--- src/rtl/tv_runner.sv ---
// tv_runner: on-chip test-vector engine. Holds DEPTH {stimulus, expected}
// pairs, drives each stimulus to a small combinational block, waits SETTLE
// cycles, then compares the block's response against the expected value.
// Errors are counted and the first mismatch is captured.
module tv_runner #(
  parameter int IN_W   = 3,
  parameter int OUT_W  = 1,
  parameter int DEPTH  = 8,
  parameter int SETTLE = 1,
  localparam int AW = $clog2(DEPTH),
  localparam int CW = $clog2(DEPTH + 1),
  localparam int VW = IN_W + OUT_W
) (
  input  logic             clk,
  input  logic             rst_n,
  input  logic             wr_en,
  input  logic [AW-1:0]    wr_addr,
  input  logic [VW-1:0]    wr_data,
  input  logic             start,
  input  logic             abort,
  input  logic [CW-1:0]    n_vec,
  output logic [IN_W-1:0]  x_out,
  input  logic [OUT_W-1:0] f_in,
  output logic             busy,
  output logic             done,
  output logic             pass,
  output logic             aborted,
  output logic [CW-1:0]    err_count,
  output logic             fail_valid,
  output logic [AW-1:0]    fail_idx,
  output logic [OUT_W-1:0] fail_got
);

  // Settle counter needs at least one bit even when SETTLE is 0.
  localparam int SW = (SETTLE < 1) ? 1 : $clog2(SETTLE + 1);

  localparam logic [2:0] ST_IDLE  = 3'd0;
  localparam logic [2:0] ST_APPLY = 3'd1;
  localparam logic [2:0] ST_WAIT  = 3'd2;
  localparam logic [2:0] ST_CHECK = 3'd3;
  localparam logic [2:0] ST_DONE  = 3'd4;

  logic [VW-1:0]    mem [DEPTH];
  logic [VW-1:0]    rd_word;

  logic [2:0]       state_q, state_d;
  logic [AW-1:0]    idx_q, idx_d;
  logic [CW-1:0]    n_q, n_d;
  logic [SW-1:0]    cnt_q, cnt_d;
  logic [OUT_W-1:0] exp_q, exp_d;
  logic [IN_W-1:0]  x_q, x_d;
  logic             busy_q, busy_d;
  logic             done_q, done_d;
  logic             pass_q, pass_d;
  logic             aborted_q, aborted_d;
  logic [CW-1:0]    err_q, err_d;
  logic             fv_q, fv_d;
  logic [AW-1:0]    fidx_q, fidx_d;
  logic [OUT_W-1:0] fgot_q, fgot_d;

  logic             idle_or_done;
  logic             in_run;
  logic             wr_ok;
  logic [CW-1:0]    n_clamped;

  assign idle_or_done = (state_q == ST_IDLE) || (state_q == ST_DONE);
  assign in_run       = (state_q == ST_APPLY) || (state_q == ST_WAIT) || (state_q == ST_CHECK);
  assign wr_ok        = wr_en && idle_or_done && (int'(wr_addr) < DEPTH);
  assign n_clamped    = (n_vec > CW'(DEPTH)) ? CW'(DEPTH) : n_vec;
  // idx never exceeds N-1 <= DEPTH-1, so this read stays in range.
  assign rd_word      = mem[idx_q];

  // Vector store: loaded only between runs, contents survive reset.
  always_ff @(posedge clk) begin
    if (wr_ok) mem[wr_addr] <= wr_data;
  end

  // Sequencer next-state: abort pre-empts any in-flight APPLY/WAIT/CHECK.
  always_comb begin
    state_d   = state_q;
    idx_d     = idx_q;
    n_d       = n_q;
    cnt_d     = cnt_q;
    exp_d     = exp_q;
    x_d       = x_q;
    busy_d    = busy_q;
    done_d    = done_q;
    pass_d    = pass_q;
    aborted_d = aborted_q;
    err_d     = err_q;
    fv_d      = fv_q;
    fidx_d    = fidx_q;
    fgot_d    = fgot_q;

    if (in_run && abort) begin
      state_d   = ST_DONE;
      busy_d    = 1'b0;
      done_d    = 1'b1;
      aborted_d = 1'b1;
      pass_d    = 1'b0;
    end else begin
      case (state_q)
        ST_IDLE, ST_DONE: begin
          if (start) begin
            n_d       = n_clamped;
            idx_d     = '0;
            done_d    = 1'b0;
            pass_d    = 1'b0;
            aborted_d = 1'b0;
            err_d     = '0;
            fv_d      = 1'b0;
            fidx_d    = '0;
            fgot_d    = '0;
            if (n_clamped == '0) begin
              // Empty run completes immediately and trivially passes.
              state_d = ST_DONE;
              done_d  = 1'b1;
              pass_d  = 1'b1;
            end else begin
              state_d = ST_APPLY;
              busy_d  = 1'b1;
            end
          end
        end
        ST_APPLY: begin
          x_d     = rd_word[VW-1:OUT_W];
          exp_d   = rd_word[OUT_W-1:0];
          cnt_d   = SW'(SETTLE);
          state_d = (SETTLE == 0) ? ST_CHECK : ST_WAIT;
        end
        ST_WAIT: begin
          cnt_d = cnt_q - SW'(1);
          if (cnt_q == SW'(1)) state_d = ST_CHECK;
        end
        ST_CHECK: begin
          if (f_in != exp_q) begin
            err_d = err_q + CW'(1);
            if (!fv_q) begin
              fv_d   = 1'b1;
              fidx_d = idx_q;
              fgot_d = f_in;
            end
          end
          if (CW'(idx_q) == n_q - CW'(1)) begin
            state_d = ST_DONE;
            busy_d  = 1'b0;
            done_d  = 1'b1;
            pass_d  = (err_d == '0);
          end else begin
            idx_d   = idx_q + AW'(1);
            state_d = ST_APPLY;
          end
        end
        default: state_d = ST_IDLE;
      endcase
    end
  end

  // State and result registers; reset abandons any run without raising done.
  always_ff @(posedge clk) begin
    if (!rst_n) begin
      state_q   <= ST_IDLE;
      idx_q     <= '0;
      n_q       <= '0;
      cnt_q     <= '0;
      exp_q     <= '0;
      x_q       <= '0;
      busy_q    <= 1'b0;
      done_q    <= 1'b0;
      pass_q    <= 1'b0;
      aborted_q <= 1'b0;
      err_q     <= '0;
      fv_q      <= 1'b0;
      fidx_q    <= '0;
      fgot_q    <= '0;
    end else begin
      state_q   <= state_d;
      idx_q     <= idx_d;
      n_q       <= n_d;
      cnt_q     <= cnt_d;
      exp_q     <= exp_d;
      x_q       <= x_d;
      busy_q    <= busy_d;
      done_q    <= done_d;
      pass_q    <= pass_d;
      aborted_q <= aborted_d;
      err_q     <= err_d;
      fv_q      <= fv_d;
      fidx_q    <= fidx_d;
      fgot_q    <= fgot_d;
    end
  end

  assign x_out      = x_q;
  assign busy       = busy_q;
  assign done       = done_q;
  assign pass       = pass_q;
  assign aborted    = aborted_q;
  assign err_count  = err_q;
  assign fail_valid = fv_q;
  assign fail_idx   = fidx_q;
  assign fail_got   = fgot_q;

endmodule

--- config.mk ---
export PLATFORM = ihp-sg13g2
export DESIGN_NAME = tv_runner
export DESIGN_NICKNAME = d
export VERILOG_FILES = /design/src/rtl/tv_runner.sv
export SDC_FILE = /design/constraint.sdc
export NUM_CORES = 1
export LEC_CHECK = 0
export BUFFER_PORTS_ARGS = -buffer_cell sg13g2_buf_2
export CORE_ASPECT_RATIO = 0.6
export CORE_MARGIN = 20
export CORE_UTILIZATION = 35
export DETAILED_ROUTE_END_ITERATION = 10
export PLACE_DENSITY = 0.51
export SLEW_MARGIN = 20
export SYNTH_ARGS = -nofsm -noshare
export SYNTH_HDL_FRONTEND = slang
export SYNTH_SLANG_ARGS = --single-unit
--- constraint.sdc ---
create_clock -name clk -period 1.21 [get_ports clk]
set_input_delay 0.0605 -clock clk [delete_from_list [all_inputs] [get_ports clk]]
set_output_delay 0.0605 -clock clk [all_outputs]
set_load 0.02 [all_outputs]
## Word level (Yosys, flattened, before mapping)

Memory sizes are Yosys's and may differ from the RTL's. A register that Yosys moved wholly into a read port is not among the register bits.
Cells that the tools add are included.

- Bits in registers: 24
- Output and inout bits: 16
- Bits in writable memories: 32
- Word-level logic and storage cells: 106
- Memories: 1
- Bits of input ports: 17

Memory list:

| name | depth | width | rd ports | clocked after Yosys merged registers in | write ports | RTL line | RTL |
|---|---|---|---|---|---|---|---|
| mem | 8 | 4 | 1 | 1 | 1 | 43 | `logic [VW-1:0] mem [DEPTH];` |

- Order comparisons: 1
- Bitwise logic cells: 2
- $add $sub $neg: 4
- Reductions and logical operators: 29
- Eq/ne operators: 16
- Muxes and demuxes: 40

Operators with widths:

| operator | count |
|---|---|
| two-way mux 3 bit | 9 |
| two-way mux 4 bit | 5 |
| two-way mux 1 bit | 16 |
| case mux 1 bit (2 select lines) | 6 |
| case mux 3 bit (2 select lines) | 2 |
| case mux 3 bit (4 select lines) | 1 |
| AND reduction 3 bit | 4 |
| AND reduction 4 bit | 3 |
| != test 2 bit (second input constant) | 5 |
| AND reduction 2 bit | 5 |
| zero test 4 bit | 2 |
| case mux 4 bit (2 select lines) | 1 |
| nonzero test 2 bit | 4 |
| == test 3 x 2 -> 1 bit (second input constant) | 2 |
| AND reduction 5 bit | 1 |
| adder 4 x 1 -> 4 bit (second input constant) | 1 |
| == test 3 x 4 -> 1 bit | 1 |
| > comparator 4 bit (second input constant) | 1 |
| != test 2 x 1 -> 1 bit (second input constant) | 2 |
| OR reduction 2 bit | 2 |
| subtractor 4 x 1 -> 4 bit (second input constant) | 1 |
| adder 3 x 1 -> 3 bit (second input constant) | 1 |
| == test 3 x 1 -> 1 bit (second input constant) | 1 |
| == test 3 bit (second input constant) | 1 |
| 11 further kinds | 15 |

## Depth between registers and ports, before layout

- Word-level depth: 8
- Gate-level depth with buffers: 7
- Depth with buffers taken out: 5

## Worst setup path before layout

No wires, ideal clock.

- Path kind: register to register
- Start: register state_q[1]
- End: memory mem[6][0] (netlist name)
- Required time: 1.088 ns
- Slack: 0.145 ns
- Stages on the path, launching flop included: 8
- Setup time: 0.122 ns
- Buffers on the path: 2
- Arrival: 0.944 ns
- Clock period less this slack: 1.065 ns
- Cells stage by stage: dfrbpq_1 buf_16 nor2_2 nand2_1 nor2_2 and3_1 buf_2 mux2_1

- Cells in the longest elaborated chain, start to end: 5
- Elaborated cells on any way between the ends: 6
- Classes of those cells: eq/ne (1); mux (2); reduce/logical (3)

Ends and longest elaborated chain:

| element | RTL line | RTL |
|---|---|---|
| from (decl) | 46 | `logic [2:0] state_q, state_d;` |
| from (signal assigned) | 177 | `state_q <= state_d;` |
| == test 3 bit / zero test 3 bit (equally long branches) | 66 | `assign idle_or_done = (state_q == ST_IDLE) \|\| (state_q == ST_DONE);` |
| logical OR 1 bit * | 66 |  |
| logical AND 1 bit * | 68 | `assign wr_ok = wr_en && idle_or_done && (int'(wr_addr) < DEPTH);` |
| two-way mux 1 bit * | 75 | `if (wr_ok) mem[wr_addr] <= wr_data;` |
| two-way mux 1 bit (implied by the code) * | 75 |  |
| to (decl) | 43 |  |

Every way passes the cells marked *; elsewhere a longest branch is shown, timed or not.

## Worst setup path after layout

- Start: register state_q[0]
- End: register idx_q[2]

- Cells in the longest elaborated chain, start to end: 6
- Elaborated cells on any way between the ends: 15
- Classes of those cells: eq/ne (6); mux (1); bitwise (1); reduce/logical (7)

Ends and longest elaborated chain:

| element | RTL line | RTL |
|---|---|---|
| branches (longest 6 deep; another with AND reduction 4 bit) | - |  |
| to (signal assigned) | 178 | `idx_q <= idx_d;` |
| to (decl) | 47 | `logic [AW-1:0] idx_q, idx_d;` |

Parallel ways; which one is timed is not known.
A chain may end at the register's enable or synchronous reset.

==> reports/metrics.yaml <==
outcome:
  status: "complete, but fails checks"
  violations: "fanout limit"
placement:
  portBuffers: 32
  placed_cells: 390
  hpwl_um: 8060
  gp_congestion: 0.487
  pre_cts_slack_ps: 54.3
global_route:
  grt-ovfl-total: 0
  antenna_found_initial: 0
  grt_max_degree: 17
  grt_pass1_wl_um: 16100
  grt_usage: 0.0521
  grt_pass1_vias: 2507
clock_network:
  clockBufferDepth: 2
  cts_tree: "built"
  clkLatencyLatePin_ps: 290
  clock_sinks: 60
  h-tree-depth: 4
  cts-buffers-inserted: 17
  clk_pin_slew_ps: 30
  clockRootBuffer: "buf_8"
worst_setup_path:
  r2r-start: "state_q[0]"
  cp-end-kind: "register"
  critical_path_class: "reg -> reg"
  r2r_end: "idx_q[2]"
  cp_max_fo: 8
  r2r_slack_ps: 70
  crit_start: "state_q[0]"
  cp-endpoint: "idx_q[2]"
  worstPathArrival_ps: 1310
  reg2reg_depth: 7
  cp-start-kind: "register"
  cp.required_ps: 1380
power:
  switching_power_mw: 1.13
  peakVddDrop_mv: 12.6
  intPower_mw: 5.49
  clkPwrFrac: 0.412
  pwr-share-comb: 0.091
  p_per_area_mw_per_mm2: 901
  sw_frac_of_total: 0.170
  power_leakage_nw: 553
  p_total_mw: 6.62
  p_seq_frac: 0.497
synthesis:
  netlist_area_sq_mm: 0.00563
  yosysWarnings: 1
  ys_ff_latch: 60
  ys_seq_area_frac: 0.522
  netlist_instances: 285
  synth.avg_cell_area_sq_um: 19.8
  synth.distinct_cells: 36
detailed_routing:
  drc_errors: 0
  final_antenna_net_count: 0
  wire_per_inst_um: 24.9
  firstDrtPassIters: 4
  drt-initial-drc-count: 82
  avgViaCountPerCell: 5.41
  totalWireLength_um: 10500
  vias: 2283
sta:
  holdWs_ps: 29.1
  finalCritPeriodShare: 0.941
  setup_ws_ps: 71.2
  max_freq_ghz: 0.878
  min_period_ps: 1140
  setup_violations: 0
  skew_ps: 4.77
  drv_fanout: 1
  drv_slew: 0
  tightest_slew_ps: 221
  finalHoldViolCount: 0
  relSlewSlack: 0.912
floorplanning:
  rows: 25
  start_util: 0.365
  io_pins: 33
  core_sq_mm: 0.0154
  die_height_um: 138
  tapCellCount: 0
  die_area_sq_mm: 0.0282
  dieWidth_um: 204
cells_and_area:
  layout.nets: 437
  area_growth_pct: 30.6
  diodes: 0
  layout.cells.non_filler: 422
  layout_common_cells: "dfrbpq_1 (60), tiehi (60), mux2_1 (39)"
  drive_above_1_share: 0.164
worst_hold_path:
  hp-class: "in -> reg"
run:
  drv_cap: 0
## worst min-delay path by stage
| stage | from | end | depth (start not counted) |
|---|---|---|---|
| final | wr_data[1] | mem[4][1] | 2 |
| after global routing | wr_data[3] | mem[3][3] | 2 |
| after CTS | wr_data[3] | mem[3][3] | 2 |
| after detailed placement | abort | state_q[1] | 2 |
| after global placement | abort | state_q[1] | 2 |
| after floorplan | abort | state_q[1] | 1 |
## kinds of logic (layout without fill, tap and decap cells)
group | Yosys count | in the layout | share of synthesized area
mux | 47 | 47 | 0.180
buf+inv | 25 | 103 | 0.0406
flops | 60 | 60 | 0.522
other cells | 1 | 60 | 0.00129
compound gates | 43 | 43 | 0.0760
xor+xnor | 4 | 4 | 0.0103
simple gates | 105 | 105 | 0.170
## cell type report
| type | count | area (sq um) |
|---|---|---|
| tie cells | 60 | 435 |
| repair buffers | 69 | 671 |
| flip-flops and latches | 60 | 2940 |
| multi-input cells | 199 | 2460 |
| fillers | 887 | 8070 |
| clock buffers | 17 | 749 |
| inverters | 13 | 72.6 |
| clock inverters | 4 | 21.8 |
## flip-flops by register name, summed over array words and instances (netlist names)
| signal | count |
|---|---|
| mem | 32 |
| err_count | 4 |
| n_q | 4 |
| fail_idx | 3 |
| idx_q | 3 |
| state_q | 3 |
| x_out | 3 |
| aborted | 1 |
| busy | 1 |
| cnt_q | 1 |
| done | 1 |
| exp_q | 1 |
| fail_got | 1 |
| fail_valid | 1 |
| pass | 1 |
## metrics by stage
step                setup TNS, ps  cell area (sq um)  utilization
finish                          0               7350        0.477
global route                -1.16               7350        0.477
CTS                             0               7310        0.474
detailed placement              0               6420        0.416
global placement                0               6420        0.416
floorplan                       0               6060            -
## synth_stat cells
cell type	instances	area, sq um
and2_1	4	36.3
a21oi_1	23	209
buf_2	4	36.3
nor2_1	21	152
buf_1	5	36.3
tiehi	1	7.26
or2_1	2	18.1
dfrbpq_1	60	2940
nor3_1	15	136
xnor2_1	2	29.0
buf_16	1	45.4
nor2b_1	7	63.5
and4_1	1	14.5
inv_2	1	7.26
mux2_1	39	708
nor2b_2	1	12.7
nand2b_1	6	54.4
nor4_1	4	43.5
buf_8	1	23.6
inv_1	12	65.3
nand2_1	18	131
nand3_1	7	63.5
nand2_2	3	32.7
a21o_1	5	63.5
mux4_1	8	305
nor2_2	4	43.5
nand4_1	1	10.9
buf_4	1	14.5
xor2_1	2	29.0
nand2b_2	1	14.5
a221oi_1	3	43.5
and3_1	1	12.7
o21ai_1	10	90.7
nand3b_1	8	102
a22oi_1	2	21.7
or4_1	1	14.5
## critical path, cell delays in order (launching register included)
cell	delay (ps)
dfrbpq_1	230
nor2_2	180
buf_1	110
a22oi_1	60
buf_2	140
nor4_1	160
o21ai_1	80
nand3_1	60
## power by group through the flow
stage / Clock, mW / Combinational [mW] / Sequential (mW)
floorplan: 0 / 0.437 / 3.28
global placement: 0 / 0.574 / 3.32
detailed placement: 0 / 0.580 / 3.32
CTS: 2.77 / 0.597 / 3.30
global route: 2.85 / 0.662 / 3.33
finish: 2.73 / 0.603 / 3.29
## repair_timing
item,CTS,global route
setup buffers,0,4
gates resized for setup,0,2
hold buffers,7,0
endpoints found under the setup margin,0,10
endpoints found under the hold margin,8,0
## metal layers
| layer | part of all wire | vias to the layer above | wire length (um) | GRT usage |
|---|---|---|---|---|
| Metal4 | 0.0056 | 0 | 59 | 0 |
| Metal5 | 0 | - | 0 | 0 |
| Metal1 | - | 1277 | - | - |
| Metal2 | 0.45 | 996 | 4730 | 0.105 |
| Metal3 | 0.54 | 10 | 5720 | 0.103 |
(Power assumes the default switching activity.)
